File: config.mk
export PLATFORM = asap7
export DESIGN_NAME = mouse_cell_tracker_flat
export DESIGN_NICKNAME = d
export VERILOG_FILES = /design/src/rtl/mouse_cell_tracker_pkg.sv /design/src/rtl/mouse_cell_tracker_if.sv /design/src/rtl/mouse_axis_accum.sv /design/src/rtl/mouse_cell_tracker.sv /design/src/flat_wrapper.sv
export SDC_FILE = /design/constraint.sdc
export NUM_CORES = 1
export LEC_CHECK = 0
export BUFFER_PORTS_ARGS = -buffer_cell BUFx2_ASAP7_75t_R
export CAP_MARGIN = 20
export CORE_MARGIN = 1
export CORE_UTILIZATION = 45
export CORNER = TC
export DETAILED_ROUTE_END_ITERATION = 8
export SYNTH_ARGS = -nofsm -noshare
export SYNTH_HDL_FRONTEND = slang
export SYNTH_SLANG_ARGS = --single-unit
File: constraint.sdc
# times in ps, capacitances in fF
create_clock -name iClk -period 546 [get_ports iClk]
set_input_delay 0 -clock iClk [delete_from_list [all_inputs] [get_ports iClk]]
set_output_delay 0 -clock iClk [all_outputs]
set_load 3 [all_outputs]
File: src/rtl/mouse_cell_tracker_pkg.sv
// Shared screen/grid geometry and framer state encoding for the mouse cursor
// tracker and the drawing datapath.
package mouse_cell_tracker_pkg;
  localparam int SCREEN_WIDTH   = 640;
  localparam int SCREEN_HEIGHT  = 480;
  localparam int CELL_DIMENSION = 5;
  localparam int MOTION_SHIFT   = 3;
  localparam int GRID_COLS      = SCREEN_WIDTH / CELL_DIMENSION;
  localparam int GRID_ROWS      = SCREEN_HEIGHT / CELL_DIMENSION;
  localparam int CELL_BITS      = $clog2((GRID_COLS > GRID_ROWS) ? GRID_COLS : GRID_ROWS);
  localparam int POS_BITS       = CELL_BITS + MOTION_SHIFT;
  localparam int X_LIMIT        = GRID_COLS << MOTION_SHIFT;
  localparam int Y_LIMIT        = GRID_ROWS << MOTION_SHIFT;
  localparam int X_CENTRE       = (GRID_COLS / 2) << MOTION_SHIFT;
  localparam int Y_CENTRE       = (GRID_ROWS / 2) << MOTION_SHIFT;

  typedef enum logic [1:0] {B0, B1, B2} frame_state_e;
endpackage

File: src/rtl/mouse_cell_tracker_if.sv
// Byte stream in, cursor cell / button / status pulses out.
interface mouse_cell_tracker_if;
  import mouse_cell_tracker_pkg::*;
  logic [7:0]           iData;
  logic                 iDataValid;
  logic                 iRecentre;
  logic [CELL_BITS-1:0] oX_cell;
  logic [CELL_BITS-1:0] oY_cell;
  logic                 oLeft;
  logic                 oRight;
  logic                 oPacketValid;
  logic                 oSyncErr;

  modport slave  (input  iData, iDataValid, iRecentre,
                  output oX_cell, oY_cell, oLeft, oRight, oPacketValid, oSyncErr);
  modport master (output iData, iDataValid, iRecentre,
                  input  oX_cell, oY_cell, oLeft, oRight, oPacketValid, oSyncErr);
endinterface

File: src/rtl/mouse_axis_accum.sv
// One cursor axis in mouse counts: adds (or subtracts) a 9-bit delta and
// saturates to 0..LIMIT-1; recentre overrides any motion.
module mouse_axis_accum
  import mouse_cell_tracker_pkg::*;
#(
  parameter int LIMIT  = X_LIMIT,
  parameter bit INVERT = 1'b0,
  parameter int CENTRE = X_CENTRE
) (
  input  logic                iClk,
  input  logic                iResetn,
  input  logic                apply,
  input  logic                zero,
  input  logic signed [8:0]   delta,
  input  logic                recentre,
  output logic [POS_BITS-1:0] pos
);
  localparam logic signed [11:0] MAX = 12'(LIMIT - 1);

  logic signed [11:0] d12, sum;
  logic [POS_BITS-1:0] sat;

  always_comb begin
    d12 = zero ? 12'sd0 : {{3{delta[8]}}, delta};
    sum = INVERT ? $signed({{(12-POS_BITS){1'b0}}, pos}) - d12
                 : $signed({{(12-POS_BITS){1'b0}}, pos}) + d12;
    if (sum[11])        sat = '0;
    else if (sum > MAX) sat = POS_BITS'(LIMIT - 1);
    else                sat = sum[POS_BITS-1:0];
  end

  always_ff @(posedge iClk or negedge iResetn) begin
    if (!iResetn)      pos <= POS_BITS'(CENTRE);
    else if (recentre) pos <= POS_BITS'(CENTRE);
    else if (apply)    pos <= sat;
  end
endmodule

File: src/rtl/mouse_cell_tracker.sv
// PS/2 mouse packet framer with inter-byte timeout, driving a saturating
// cursor position expressed in grid cells.
module mouse_cell_tracker
  import mouse_cell_tracker_pkg::*;
#(
  parameter int TIMEOUT_CYCLES = 2500000
) (
  input logic iClk,
  input logic iResetn,
  mouse_cell_tracker_if.slave bus
);
  localparam int TW = $clog2(TIMEOUT_CYCLES);

  frame_state_e state, state_n;
  logic [TW-1:0] cnt, cnt_n;
  logic [7:0] hdr, dxb;
  logic expired, sync_err, apply, hdr_ld, dx_ld;
  logic left, right, pkt_vld, sync_pls;
  logic [POS_BITS-1:0] pos_x, pos_y;

  always_ff @(posedge iClk or negedge iResetn) begin
    if (!iResetn) begin
      state    <= B0;
      cnt      <= '0;
      hdr      <= '0;
      dxb      <= '0;
      left     <= 1'b0;
      right    <= 1'b0;
      pkt_vld  <= 1'b0;
      sync_pls <= 1'b0;
    end else begin
      state    <= state_n;
      cnt      <= cnt_n;
      pkt_vld  <= apply;
      sync_pls <= sync_err;
      if (hdr_ld) hdr <= bus.iData;
      if (dx_ld)  dxb <= bus.iData;
      if (apply) begin
        left  <= hdr[0];
        right <= hdr[1];
      end
    end
  end

  // An expiring packet falls back to B0 first, so a coincident strobe is a header candidate.
  always_comb begin
    expired  = (state != B0) && (cnt == TW'(TIMEOUT_CYCLES - 1));
    state_n  = expired ? B0 : state;
    sync_err = expired;
    apply    = 1'b0;
    hdr_ld   = 1'b0;
    dx_ld    = 1'b0;
    if (bus.iDataValid) begin
      case (state_n)
        B0: if (bus.iData[3]) begin
              hdr_ld  = 1'b1;
              state_n = B1;
            end else begin
              sync_err = 1'b1;
            end
        B1: begin
              dx_ld   = 1'b1;
              state_n = B2;
            end
        B2: begin
              apply   = 1'b1;
              state_n = B0;
            end
        default: state_n = B0;
      endcase
    end
    cnt_n = (state_n == B0 || bus.iDataValid) ? '0 : cnt + 1'b1;
  end

  mouse_axis_accum #(.LIMIT(X_LIMIT), .INVERT(1'b0), .CENTRE(X_CENTRE)) u_x (
    .iClk(iClk), .iResetn(iResetn), .apply(apply), .zero(hdr[6]),
    .delta({hdr[4], dxb}), .recentre(bus.iRecentre), .pos(pos_x)
  );

  // PS/2 positive Y is up while row 0 is the top, hence the inverted axis.
  mouse_axis_accum #(.LIMIT(Y_LIMIT), .INVERT(1'b1), .CENTRE(Y_CENTRE)) u_y (
    .iClk(iClk), .iResetn(iResetn), .apply(apply), .zero(hdr[7]),
    .delta({hdr[5], bus.iData}), .recentre(bus.iRecentre), .pos(pos_y)
  );

  assign bus.oX_cell      = pos_x[POS_BITS-1:MOTION_SHIFT];
  assign bus.oY_cell      = pos_y[POS_BITS-1:MOTION_SHIFT];
  assign bus.oLeft        = left;
  assign bus.oRight       = right;
  assign bus.oPacketValid = pkt_vld;
  assign bus.oSyncErr     = sync_pls;
endmodule

File: src/flat_wrapper.sv
// flat-port wrapper written by rule: the top's interface ports become plain ports
module mouse_cell_tracker_flat import mouse_cell_tracker_pkg::*;
#(
  parameter int TIMEOUT_CYCLES = 2500000
)
  (iClk, iResetn, bus_iData, bus_iDataValid, bus_iRecentre, bus_oX_cell, bus_oY_cell, bus_oLeft, bus_oRight, bus_oPacketValid, bus_oSyncErr);
  mouse_cell_tracker_if bus_i ();
  input logic iClk;
  input logic iResetn;
  input wire logic [$bits(bus_i.iData)-1:0] bus_iData;
  input wire logic [$bits(bus_i.iDataValid)-1:0] bus_iDataValid;
  input wire logic [$bits(bus_i.iRecentre)-1:0] bus_iRecentre;
  output wire logic [$bits(bus_i.oX_cell)-1:0] bus_oX_cell;
  output wire logic [$bits(bus_i.oY_cell)-1:0] bus_oY_cell;
  output wire logic [$bits(bus_i.oLeft)-1:0] bus_oLeft;
  output wire logic [$bits(bus_i.oRight)-1:0] bus_oRight;
  output wire logic [$bits(bus_i.oPacketValid)-1:0] bus_oPacketValid;
  output wire logic [$bits(bus_i.oSyncErr)-1:0] bus_oSyncErr;
  assign bus_i.iData = bus_iData;
  assign bus_i.iDataValid = bus_iDataValid;
  assign bus_i.iRecentre = bus_iRecentre;
  assign bus_oX_cell = bus_i.oX_cell;
  assign bus_oY_cell = bus_i.oY_cell;
  assign bus_oLeft = bus_i.oLeft;
  assign bus_oRight = bus_i.oRight;
  assign bus_oPacketValid = bus_i.oPacketValid;
  assign bus_oSyncErr = bus_i.oSyncErr;
  mouse_cell_tracker #(.TIMEOUT_CYCLES(TIMEOUT_CYCLES)) u_core (.iClk(iClk), .iResetn(iResetn), .bus(bus_i));
endmodule
# --- Word level (Yosys, flattened, before mapping) ---
# Cells that the tools add are included.
classes:
  n_lt_le_gt_ge: 2
  eq_ne: 3
  add_sub_neg: 3
  n_reduce_logical: 6
  muxes: 25
op_table:
  columns: ["cell", "n"]
  rows:
  - ["$mux W10", 8]
  - ["$gt A12 B11 Y1 const B", 2]
  - ["$mux W12", 2]
  - ["$add A22 B1 Y22 const B", 1]
  - ["$eq A22 B22 Y1 const B", 1]
  - ["$mux W22", 1]
  - ["$add A11 B12 Y12", 1]
  - ["$sub A11 B12 Y12", 1]
  - ["$mux W1", 10]
  - ["$mux W2", 3]
  - ["$logic_not A2 Y1", 2]
  - ["$pmux W2 S2", 1]
  - ["$reduce_bool A2 Y1", 2]
  - ["$eq A2 B1 Y1 const B", 1]
  - ["$eq A2 B2 Y1 const B", 1]
  - ["$logic_and A1 B1 Y1", 1]
  - ["$logic_or A1 B1 Y1", 1]
word_totals:
  out_inout_bits: 18
  input_bits: 12
  elab_cells: 49
  ff_bits: 64

# --- Logic depth before layout (Yosys ltp) ---
# Gate-level depths: netlist (run 1).
logic_depth:
  word_depth: 9
  ltp_mapped: 14
  mapped_depth_nobuf: 11

# --- Cells and area by module ---
# A second synthesis (run 1) with hierarchy kept.
unflattened:
  hier_cells: 525
  area_unflattened_um2: 68.890
by_module_without_submodules:
  columns: ["module", "cells_each", "n_inst", "seq_area_each_um2", "area_per_inst_um2"]
  rows:
  - ["mouse_cell_tracker", 195, 1, 15.921, 29.058]
  - ["mouse_axis_accum at u_core.u_y", 168, 1, 3.791, 20.908]
  - ["mouse_axis_accum at u_core.u_x", 162, 1, 3.791, 18.925]

# --- Worst setup path after synthesis (run 1) ---
# No wires, ideal clock.
synth_timing:
  kind: "register to register"
  start: "register u_core.hdr[7]"
  end: "register u_core.u_y.pos[8]"
  setup_time_ps: 21.5
  path_buffers: 4
  period_less_slack_ps: 521.4
  path_stages_with_launch: 15
  t_arrival_ps: 499.9
  required_time_ps: 524.5
  path_slack_ps: 24.6
  cell_sequence: "DFFASRHQNx1 BUFx2 BUFx2 BUFx2 AND3x1 INVx1 FAx1 OA211x2 AO21x1 AO22x1 OA211x2 OR5x1 BUFx2 NAND2x1 AO221x1"
synth_between:
  elab_chain_len: 7
synth_rtl:
  columns: ["element", "line", "text"]
  rows:
  - ["from (decl)", "mouse_cell_tracker.sv:16", "logic [7:0] hdr, dxb;"]
  - ["from (signal assigned)", "mouse_cell_tracker.sv:36", "if (hdr_ld) hdr <= bus.iData;"]
  - ["$mux W12 (*)", "mouse_axis_accum.sv:24", "d12 = zero ? 12'sd0 : {{3{delta[8]}}, delta};"]
  - ["$sub A11 B12 Y12 (*)", "mouse_axis_accum.sv:25", "sum = INVERT ? $signed({{(12-POS_BITS){1'b0}}, pos}) - d12"]
  - ["$gt A12 B11 Y1", "mouse_axis_accum.sv:28", "else if (sum > MAX) sat = POS_BITS'(LIMIT - 1);"]
  - ["$mux W10", "mouse_axis_accum.sv:28", null]
  - ["$mux W10 (*)", "mouse_axis_accum.sv:27", "if (sum[11]) sat = '0;"]
  - ["$mux W10 (*)", "mouse_axis_accum.sv:35", "else if (apply) pos <= sat;"]
  - ["$mux W10 (*)", "mouse_axis_accum.sv:34", "else if (recentre) pos <= POS_BITS'(CENTRE);"]
  - ["to (signal assigned)", "mouse_axis_accum.sv:33", "if (!iResetn) pos <= POS_BITS'(CENTRE);"]
  - ["to (signal assigned)", "mouse_axis_accum.sv:34", null]
  - ["to (signal assigned)", "mouse_axis_accum.sv:35", null]
  - ["to (decl)", "mouse_axis_accum.sv:16", "output logic [POS_BITS-1:0] pos"]
# Every way passes the cells marked *; elsewhere a longest branch is shown, timed or not. The select of a mux whose other input is x is not followed.
# A chain may end at the register's enable or synchronous reset.

# --- Final worst setup path (run 1) ---
layout_timing:
  start: "register u_core.dxb[2]"
  end: "register u_core.u_x.pos[0]"
layout_between:
  elab_chain_len: 7
layout_rtl:
  columns: ["element", "line", "text"]
  rows:
  - ["from (decl)", "mouse_cell_tracker.sv:16", null]
  - ["from (signal assigned)", "mouse_cell_tracker.sv:37", "if (dx_ld) dxb <= bus.iData;"]
  - ["$mux W12 (*)", "mouse_axis_accum.sv:24", null]
  - ["$add A11 B12 Y12 (*)", "mouse_axis_accum.sv:26", ": $signed({{(12-POS_BITS){1'b0}}, pos}) + d12;"]
  - ["$gt A12 B11 Y1", "mouse_axis_accum.sv:28", null]
  - ["$mux W10", "mouse_axis_accum.sv:28", null]
  - ["$mux W10 (*)", "mouse_axis_accum.sv:27", null]
  - ["$mux W10 (*)", "mouse_axis_accum.sv:35", null]
  - ["$mux W10 (*)", "mouse_axis_accum.sv:34", null]
  - ["to (signal assigned)", "mouse_axis_accum.sv:33", null]
  - ["to (signal assigned)", "mouse_axis_accum.sv:34", null]
  - ["to (signal assigned)", "mouse_axis_accum.sv:35", null]
  - ["to (decl)", "mouse_axis_accum.sv:16", null]
# Marked as above.

==> reports/qor.yml, run 1 <==
sta:
  worst_pin_slew_ps: 197
  max_slew_margin_pct: 38.4
  postLayoutSetupSlackWorst_ps: 38.2
  grt_setup_unrepaired: "no"
  fin_tns_setup_ps: 0
  holdWs_ps: 2.72
  clock_skew_ps: 3.89
  fmax_ghz: 1.97
  min_period_over_period_pct: 93.0
  fin_crit_ps: 508
  hold_violations: 0
  setup_violations: 0
  timing.final.max_slew_violations: 0
layout:
  antenna_cells: 0
  drive_gt1_share_pct: 33.9
  fin_nets: 608
  postLayoutCellArea_sq_um: 76.7
  final_core_util_pct: 51.5
  fillers: 784
  syn_to_final_growth_pct: 12.8
die:
  fp.coreArea_sq_um: 149
  io_pins: 30
  die_x_microns: 14.3
  start_util_pct: 45.7
  rows: 45
  die_h_microns: 14.3
  die-area_sq_um: 204
hold_path:
  holdCritPathClass: "primary input to asynchronous set/reset pin"
clock_tree:
  path_clk_slew_ps: 23
  clk_latency_ps: 63
  cts_root_buffer: "BUFx4"
  cts_buffers: 9
  clockBufferDepth: 2
  htree_levels: 3
  clock_sinks: 62
  cts_tree: "built"
placed_design:
  gp_congestion: 0.591
  place_area_sq_um: 72.6
  io_buffer_count: 29
  hpwl_microns: 981
  pre_cts_slack_ps: 62.4
synthesis:
  synth.lib_cells_used.distinct: 38
  synth_cells: 502
  syn_area_per_cell_sq_um: 0.136
  netlist_area_sq_um: 68.0
  yosysTopAreaCellShare_pct: 34.5
  yosysTopAreaCell: "DFFASRHQNx1"
  ys_ff_latch: 62
  yosysWarnings: 1
  synth_area_leaders: "DFFASRHQNx1 35%, XNOR2x2 6.8%, NAND2x1 5.7%"
  yosysSeqAreaShare_pct: 34.5
global_route:
  grt_use_total_pct: 8.54
  grt_start_max_net_pins: 42
  gr-total-overflow: 0
  first_global_vias: 4450
  grt_pass1_wl_microns: 2270
worst_setup_path:
  r2r_setup_slack_ps: 38
  crit_arrival_ps: 555
  cp-start-kind: "flop"
  regToRegEndpoint: "u_core.u_x.pos[0]$_DFFE_PN0P_"
  r2r_cells: 12
  worstPathMaxFanout: 10
  end_kind: "flop"
  worstReg2RegStart: "u_core.dxb[2]$_DFFE_PN0P_"
  worstSetupPathType: "flop to flop"
  cp.required_ps: 593
power:
  swShare_pct: 41.4
  power-per-cell-area_nw_per_um2: 6940
  clkPwrFrac_pct: 21.4
  peakVddDrop_mv: 1.66
  pwr-share-seq_pct: 28.8
  internal_power_w: 0.000312
  p_comb_share_pct: 49.8
  p_sw_w: 0.000221
  p_leak_nw: 55.1
drt:
  remaining_drc_errors: 0
  routed_wl_microns: 1410
  wire_per_inst_microns: 2.04
  first_pass_iters: 4
  via_count: 5073
  drt_iter0_markers: 93
  via_per_inst: 7.37
  ant_nets: 0
flow_run:
  maxCapViolations: 0
run_status:
  status: "complete, no violations"
## synth_stat cells (all sizes together)
| master | number |
|---|---|
| AOI211 | 1 |
| NAND3 | 4 |
| XNOR2 | 30 |
| OR2 | 20 |
| FA | 3 |
| AO22 | 2 |
| AND5 | 2 |
| AO31 | 1 |
| NOR2 | 11 |
| OA21 | 26 |
| OR3 | 26 |
| AND2 | 30 |
| INV | 38 |
| OAI22 | 16 |
| OAI21 | 10 |
| AO221 | 5 |
| BUF | 43 |
| OA22 | 2 |
| AO21 | 30 |
| AOI22 | 3 |
| AOI221 | 8 |
| OR4 | 9 |
| AO211 | 2 |
| OR5 | 6 |
| NAND2 | 44 |
| AO32 | 5 |
| AND4 | 11 |
| DFFASRHQN | 62 |
| XOR2 | 4 |
| TIEHI | 1 |
| OA211 | 6 |
| NOR3 | 2 |
| AOI21 | 6 |
| AND3 | 28 |
| MAJ | 4 |
| OA221 | 1 |
## power groups by stage
| stage | clock (W) | combinational (W) | sequential (W) |
|---|---|---|---|
| floorplan | 0 | 0.000246 | 0.000143 |
| global placement | 0 | 0.000259 | 0.000156 |
| CTS | 0.000116 | 0.000265 | 0.000153 |
| detailed placement | 0 | 0.000260 | 0.000156 |
| finish | 0.000114 | 0.000265 | 0.000153 |
| global route | 0.000121 | 0.000278 | 0.000155 |
## how the worst max path moves through the flow
stage	start	to	slack (ps)	depth (start not counted)
finish	u_core.dxb[2]$_DFFE_PN0P_	u_core.u_x.pos[0]$_DFFE_PN0P_	38	12
global route	u_core.u_x.pos[2]$_DFFE_PN0P_	u_core.u_x.pos[0]$_DFFE_PN0P_	22	12
CTS	u_core.dxb[2]$_DFFE_PN0P_	u_core.u_x.pos[0]$_DFFE_PN0P_	40	12
global placement	u_core.u_x.pos[2]$_DFFE_PN0P_	u_core.u_x.pos[0]$_DFFE_PN0P_	68	11
detailed placement	u_core.u_x.pos[2]$_DFFE_PN0P_	u_core.u_x.pos[0]$_DFFE_PN0P_	62	11
floorplan	u_core.hdr[7]$_DFFE_PN0P_	u_core.u_y.pos[8]$_DFFE_PN1P_	25	14
## cell families after synthesis
family / count (synthesis) / share of synthesized area, %
AO/OA/AOI/OAI: 124 / 22.4
XOR/XNOR: 34 / 8.04
adder cells (fa/ha/maj): 7 / 1.67
buffers and inverters: 81 / 7.07
flip-flops: 62 / 34.5
other: 1 / 0.0643
AND/OR/NAND/NOR: 193 / 26.2
## stage by stage
stage / total power (W) / instances
3_5_place_dp: 0.000416 / 643
4_1_cts: 0.000534 / 686
2_1_floorplan: 0.000388 / 563
5_1_grt: 0.000555 / 688
3_3_place_gp: 0.000415 / 643
6_report: 0.000533 / 688
## layout by cell type, fill, tap and decap left out, drive strengths merged, types with 5 or more instances in the layout
| cell type | n |
|---|---|
| AND2 | 30 |
| AND3 | 28 |
| AND4 | 11 |
| AO21 | 30 |
| AO221 | 5 |
| AO32 | 5 |
| AOI21 | 6 |
| AOI221 | 8 |
| BUF | 75 |
| DFFASRHQN | 62 |
| INV | 41 |
| NAND2 | 44 |
| NOR2 | 11 |
| OA21 | 26 |
| OA211 | 6 |
| OAI21 | 10 |
| OAI22 | 16 |
| OR2 | 20 |
| OR3 | 26 |
| OR4 | 9 |
| OR5 | 6 |
| TIEHI | 62 |
| XNOR2 | 30 |
## cell type report
class / count / area, sq um / area share [%]
well taps: 90 / 2.62 / 3.42
flip-flops and latches: 62 / 23.5 / 30.6
clock inverters: 3 / 0.262 / 0.342
multi-input cells: 358 / 39.7 / 51.7
inverters: 38 / 1.66 / 2.17
clock buffers: 13 / 1.71 / 2.22
repair buffers: 62 / 4.58 / 5.97
tie cells: 62 / 2.71 / 3.53
## flip-flops by register name (all words and copies together) (netlist names)
| signal | cells |
|---|---|
| u_core.cnt | 22 |
| u_core.u_x.pos | 10 |
| u_core.u_y.pos | 10 |
| u_core.dxb | 8 |
| u_core.hdr | 6 |
| u_core.state | 2 |
| u_core.bus.oLeft | 1 |
| u_core.bus.oPacketValid | 1 |
| u_core.bus.oRight | 1 |
| u_core.bus.oSyncErr | 1 |
## worst max-delay path, cell delays in order (launching register included)
cell	delay, ps
DFFASRHQNx1	76
XNOR2x2	42
OR4x1	39
AND2x2	24
FAx1	34
INVx1	28
MAJx2	35
AO221x1	43
OR3x1	44
AO21x1	51
AO21x1	33
AOI221x1	16
BUFx2	23
## layer usage
metal	vias to the layer above	wire (microns)	track usage [%]
M7	-	0	0
M6	0	0	0
M5	0	23	2.07
M4	28	133	2.01
M3	279	638	15.5
M2	2904	610	22.3
M1	1862	-	-
## what timing repair did
item,in CTS,in global routing
hold buffers,27,2
gates resized for setup,0,0
hold endpoints to repair,65,2
endpoints found under the setup margin,0,0
setup buffers,0,0
Power figures use the tool's default switching activity.
==> run 2: changes to the inputs <==
CAP_MARGIN = 10   (was 20)
clock period = 645 ps   (was 546 ps; I/O delays follow)
==> run 2 against run 1 <==
  * Worst setup slack improved by 95 ps
  * Largest cell class unchanged
  * Sequential share of layout area is 0.37 points higher
  * Power decreased by 19%
  * Global-route usage is 0.15 points lower
  * Critical path type unchanged
  * Non-clock buffer count down 5
  * Final area is 1.2% lower
==> reports/qor.yml, run 2 (same netlist as run 1, synthesis figures left out) <==
clock_tree:
  clock_sinks: 62  # unchanged
  path_clk_slew_ps: 20  # -3 ps
  cts_tree: "built"
  htree_levels: 3  # unchanged
  clockBufferDepth: 2  # unchanged
  cts_resized: 0  # unchanged
  cts_root_buffer: "BUFx4"
  cts_buffers: 9  # unchanged
  cts_setup_buffers: 0  # unchanged
  clk_latency_ps: 62  # about the same
layout:
  fin_nets: 603  # -0.82%
  drive_gt1_share_pct: 33.1  # -0.90 points
  postLayoutCellArea_sq_um: 75.8  # -1.2%
  largest_register_ffs: 22  # unchanged
  antenna_cells: 0  # unchanged
  syn_to_final_growth_pct: 11.4
  largest-register: "u_core.cnt"
  final_cell_mix: "62 x DFFASRHQNx1, 62 x TIEHIx1, 55 x BUFx2"
  reg_top3: "u_core.cnt: 22 flops, u_core.u_x.pos: 10 flops, u_core.u_y.pos: 10 flops"
  fillers: 790  # +0.77%
die:
  die-area_sq_um: 204  # unchanged
  die_h_microns: 14.3  # unchanged
  rows: 45  # unchanged
  start_util_pct: 45.7  # unchanged
  die_x_microns: 14.3  # unchanged
  io_pins: 30  # unchanged
  fp.coreArea_sq_um: 149  # unchanged
worst_setup_path:
  cp.required_ps: 689  # +97 ps
  cp-start-kind: "flop"
  r2r_setup_slack_ps: 133  # +95 ps
  crit_arrival_ps: 556  # +2 ps
  end_kind: "flop"
  worstPathMaxFanout: 10  # unchanged
  worstSetupPathType: "flop to flop"
placed_design:
  pre_cts_slack_ps: 159  # +97.1 ps
  gp_congestion: 0.575  # -2.7%
  io_buffer_count: 29  # unchanged
  place_area_sq_um: 72.6  # -0.12%
  hpwl_microns: 981  # about the same
sta:
  hold_violations: 0  # unchanged
  worst_pin_slew_ps: 197  # -0.0914 ps
  fin_tns_setup_ps: 0  # unchanged
  max_slew_margin_pct: 38.5  # about the same
  postLayoutSetupSlackWorst_ps: 133  # +95.0 ps
  timing.final.max_slew_violations: 0  # unchanged
  holdWs_ps: 0.771  # -1.95 ps
  min_period_over_period_pct: 79.3  # -14 points
  setup_violations: 0  # unchanged
  fin_crit_ps: 512  # +4.00 ps
  clock_skew_ps: 3.93  # +0.0421 ps
  grt_setup_unrepaired: "no"
  fmax_ghz: 1.95  # -0.78%
drt:
  via_count: 4947  # -2.5%
  wire_per_inst_microns: 2.03  # -0.84%
  routed_wl_microns: 1380  # -2.0%
  drt_iter0_markers: 111  # +19%
  via_per_inst: 7.28  # -1.3%
  ant_nets: 0  # unchanged
  remaining_drc_errors: 0  # unchanged
  first_pass_iters: 4  # unchanged
power:
  swShare_pct: 41.9  # +0.43 points
  pwr-share-seq_pct: 30.4  # +1.6 points
  p_sw_w: 0.000180  # -18%
  p_leak_nw: 53.9  # -2.2%
  peakVddDrop_mv: 1.37  # -18%
  p_comb_share_pct: 51.5  # +1.7 points
  clkPwrFrac_pct: 18.0  # -3.4 points
  power-per-cell-area_nw_per_um2: 5670  # -18%
  internal_power_w: 0.000250  # -20%
global_route:
  first_global_vias: 4419  # -0.70%
  gr-total-overflow: 0  # unchanged
  grt_start_max_net_pins: 33  # -21%
  grt_pass1_wl_microns: 2220  # -2.2%
  grt_use_total_pct: 8.40  # -0.15 points
run_status:
  status: "complete, no violations"
flow_run:
  maxCapViolations: 0  # unchanged
hold_path:
  holdCritPathClass: "primary input to asynchronous set/reset pin"
run 2: changes by cell type in the layout (fill, tap and decap cells not counted), sizes merged:
| cell | delta |
|---|---|
| BUF | -6 |
| INV | -2 |
run 2: final cells by class:
type	count	area [sq um]	share of cell area [%]
inverter	38	1.66	2.19
sequential	62	23.5	31.0
clock buffer	12	1.37	1.81
tap	90	2.62	3.46
multi-input combinational	358	39.7	52.3
tie	62	2.71	3.58
clock inverter	1	0.0729	0.0962
timing repair buffer	57	4.20	5.54
run 2: worst paths after layout:
| kind | start | end | depth (start not counted) |
|---|---|---|---|
| worst min-delay path | iResetn | u_core.u_y.pos[8]$_DFFE_PN1P_ | 5 |
| worst max-delay path | u_core.u_x.pos[2]$_DFFE_PN0P_ | u_core.u_x.pos[0]$_DFFE_PN0P_ | 12 |
| worst min register to register | u_core.u_y.pos[0]$_DFFE_PN0P_ | u_core.u_y.pos[0]$_DFFE_PN0P_ | 1 |
| min in group iClk | bus_iDataValid | u_core.state[0]$_DFF_PN0_ | 5 |
| max in group asynchronous | iResetn | u_core.u_y.pos[7]$_DFFE_PN1P_ | 5 |
| worst max register to register | u_core.u_x.pos[2]$_DFFE_PN0P_ | u_core.u_x.pos[0]$_DFFE_PN0P_ | 12 |
run 2: critical path, stage by stage, from the launching register on:
cell and delay (ps):
DFFASRHQNx1 75, XNOR2x2 43, OR4x1 40, AND2x2 25, FAx1 34, INVx1 29
MAJx2 35, AO221x1 43, OR3x1 44, AO21x1 52, AO21x1 33, AOI221x1 16
BUFx2 23
run 2: metrics by stage:
step	util, %	power [W]	std cells
floorplan	-	0.000329	563
global placement	48.7	0.000350	642
detailed placement	48.7	0.000351	642
CTS	50.9	0.000431	680
global route	50.9	0.000448	680
finish	50.9	0.000430	680
run 2: power groups by stage:
stage / Clock, W / Combinational, W / Sequential, W
global placement: 0 / 0.000217 / 0.000133
global route: 0.0000827 / 0.000233 / 0.000133
CTS: 0.0000789 / 0.000222 / 0.000131
finish: 0.0000776 / 0.000222 / 0.000131
detailed placement: 0 / 0.000218 / 0.000133
floorplan: 0 / 0.000208 / 0.000121
run 2: per-layer routing:
layer	wire [microns]	track usage [%]	share of wire, %
M5	23	2.03	1.7
M4	127	2.08	9.2
M6	0	0	0
M2	579	21.4	42
M7	0	0	0
M3	648	15.5	47
run 2: timing repair:
item	CTS	global route
hold endpoints to repair	52	0
hold buffers	25	0
setup endpoints to repair	0	0
==> run 3: changes to the inputs <==
clock period = 480 ps   (was 645 ps; I/O delays follow)
==> run 3 against run 2 <==
  * Final area grew 2.1%
  * Highest routed layer unchanged
  * Power grew 41%
  * Combinational power grew 41%
  * Die area is the same
  * Register-to-register slack lost 110 ps
==> reports/qor.yml, run 3 (same netlist as run 1, synthesis figures left out) <==
clock_tree:
  cts_root_buffer: "BUFx4"
  cts_setup_buffers: 0  # unchanged
  clk_latency_ps: 64  # +2 ps
  clockBufferDepth: 2  # unchanged
  htree_levels: 3  # unchanged
  cts_buffers: 9  # unchanged
  clock_sinks: 62  # unchanged
  path_clk_slew_ps: 25  # +5 ps
  cts_tree: "built"
layout:
  antenna_cells: 0  # unchanged
  multiInputGateArea_sq_um: 39.7  # +0.18%
  seq_area_sq_um: 23.5  # unchanged
  fillers: 810  # +2.5%
  final_core_util_pct: 52.0  # +1.1 points
  final_cell_mix: "62 x DFFASRHQNx1, 62 x TIEHIx1, 59 x BUFx2"
  drive_gt1_share_pct: 35.3  # +2.2 points
  largest_register_ffs: 22  # unchanged
  postLayoutCellArea_sq_um: 77.4  # +2.1%
  reg_top3: "u_core.cnt: 22 flops, u_core.u_x.pos: 10 flops, u_core.u_y.pos: 10 flops"
  largest-register: "u_core.cnt"
  syn_to_final_growth_pct: 13.8
  fin_nets: 617  # +2.3%
die:
  die_h_microns: 14.3  # unchanged
  io_pins: 30  # unchanged
  fp.coreArea_sq_um: 149  # unchanged
  rows: 45  # unchanged
  start_util_pct: 45.7  # unchanged
  die-area_sq_um: 204  # unchanged
  die_x_microns: 14.3  # unchanged
sta:
  grt_setup_unrepaired: "no"
  timing.final.max_slew_violations: 0  # unchanged
  max_slew_margin_pct: 40.5  # +2.0 points
  hold_violations: 0  # unchanged
  worst_pin_slew_ps: 190  # -6.51 ps
  fin_crit_ps: 459  # -52.6 ps
  setup_violations: 0  # unchanged
  fin_tns_setup_ps: 0  # unchanged
  min_period_over_period_pct: 95.7  # +16 points
  fmax_ghz: 2.18  # +11%
  clock_skew_ps: 4.97  # +1.04 ps
placed_design:
  place_area_sq_um: 73.4  # +1.2%
  hpwl_microns: 986  # +0.51%
  gp_congestion: 0.581  # +0.90%
  io_buffer_count: 29  # unchanged
drt:
  routed_wl_microns: 1440  # +4.2%
  via_per_inst: 7.18  # -1.3%
  via_count: 5004  # +1.2%
  ant_nets: 0  # unchanged
  wire_per_inst_microns: 2.06  # +1.7%
  drt_iter0_markers: 120  # +8.1%
  first_pass_iters: 4  # unchanged
  m2Wirelength_microns: 612  # +5.7%
  wl_m3_microns: 672  # +3.7%
  remaining_drc_errors: 0  # unchanged
  m4WireLength_microns: 132  # +3.9%
worst_setup_path:
  cpLargestDelayFamily: "compound AO/OA/AOI/OAI gates"
  worstReg2RegStart: "u_core.u_x.pos[2]$_DFFE_PN0P_"
  crit_start: "u_core.u_x.pos[2]$_DFFE_PN0P_"
  crit_arrival_ps: 506  # -50 ps
  slowest_stage: "DFFASRHQNx1"
  worstSetupPathType: "flop to flop"
  cp-start-kind: "flop"
  cp.required_ps: 527  # -163 ps
  cpPeakStageDelay_ps: 65  # -10 ps
  cp_cell_sequence: "XNOR2x2 > OR4x1 > AND2x2 > FAx1 > INVx1 > MAJx2 > AO221x1 > OR3x1 > AO21x2 > AO21x1 > AOI221x1 > BUFx2"
  cp.buffers_inverters: 2  # unchanged
  worstPathMaxFanout: 10  # unchanged
  end_kind: "flop"
power:
  p_sw_w: 0.000259  # +44%
  power-per-cell-area_nw_per_um2: 7840  # +38%
  p_leak_nw: 56.4  # +4.6%
  internal_power_w: 0.000347  # +39%
  clkPwrFrac_pct: 20.1  # +2.1 points
  p_comb_share_pct: 51.4  # about the same
  peakVddDrop_mv: 2.03  # +48%
  pwr-share-seq_pct: 28.5  # -1.9 points
  finalPower_w: 0.000606  # +41%
  swShare_pct: 42.8  # +0.92 points
global_route:
  grt_start_max_net_pins: 42  # +27%
  first_global_vias: 4420  # +0.023%
  gr-total-overflow: 0  # unchanged
  grt_use_total_pct: 8.62  # +0.22 points
  grt_pass1_wl_microns: 2260  # +2.1%
hold_path:
  hold_path_startpoint: "bus_iData[1]"
  holdCritPathClass: "primary input to flop"
flow_run:
  maxCapViolations: 0  # unchanged
run_status:
  status: "complete, no violations"
==> run 3: layout make-up <==
type	count	share of cell area (%)
flip-flops and latches	62	30.4
multi-input cells	358	51.3
tie cells	62	3.50
clock buffers	11	1.71
clock inverters	5	0.622
repair buffers	71	6.91
inverters	38	2.15
well taps	90	3.39
==> run 3: worst paths after layout <==
| path | slack, ps | end | cells past startpoint |
|---|---|---|---|
| worst max-delay path | 21 | u_core.u_x.pos[0]$_DFFE_PN0P_ | 12 |
| worst min-delay path | 2 | u_core.dxb[1]$_DFFE_PN0P_ | 4 |
| worst max register to register | 21 | u_core.u_x.pos[0]$_DFFE_PN0P_ | 12 |
| worst min register to register | 65 | u_core.u_y.pos[0]$_DFFE_PN0P_ | 1 |
| max in group asynchronous | 393 | u_core.u_x.pos[0]$_DFFE_PN0P_ | 5 |
| min in group asynchronous | 7 | u_core.bus.oLeft$_DFFE_PN0P_ | 5 |
==> run 3: through the flow <==
step / setup slack [ps] / std cells / hold slack (ps)
3_5_place_dp: 30.7 / 651 / 30.6
5_1_grt: 3.78 / 697 / 0.592
4_1_cts: 10.3 / 697 / 0.682
3_3_place_gp: 36.8 / 651 / 30.8
2_1_floorplan: 1.09 / 563 / -26.7
6_report: 20.8 / 697 / 1.62
==> run 3: routing by layer <==
layer | vias up | global-route usage, % | part of all wire [%]
M1 | 1881 | - | -
M2 | 2840 | 22.3 | 43
M3 | 264 | 15.8 | 47
M4 | 19 | 2.45 | 9.2
M5 | 0 | 1.61 | 1.3
M6 | 0 | 0 | 0
M7 | - | 0 | 0
==> run 3: what timing repair did <==
| action | CTS | global route |
|---|---|---|
| hold buffers | 30 | 0 |
| resized for setup | 0 | 1 |
| setup endpoints to repair | 0 | 1 |
| hold endpoints to repair | 65 | 0 |
==> run 3: power groups by stage <==
stage | clock, W | combinational, W | sequential, W
floorplan | 0 | 0.000284 | 0.000162
global placement | 0 | 0.000303 | 0.000176
detailed placement | 0 | 0.000303 | 0.000176
CTS | 0.000123 | 0.000311 | 0.000173
global route | 0.000128 | 0.000325 | 0.000175
finish | 0.000122 | 0.000312 | 0.000173
==> run 3: tightest hold or removal path: stages <==
cell    delay [ps]
BUFx2           15
BUFx2           21
BUFx2           22
OA21x2          23
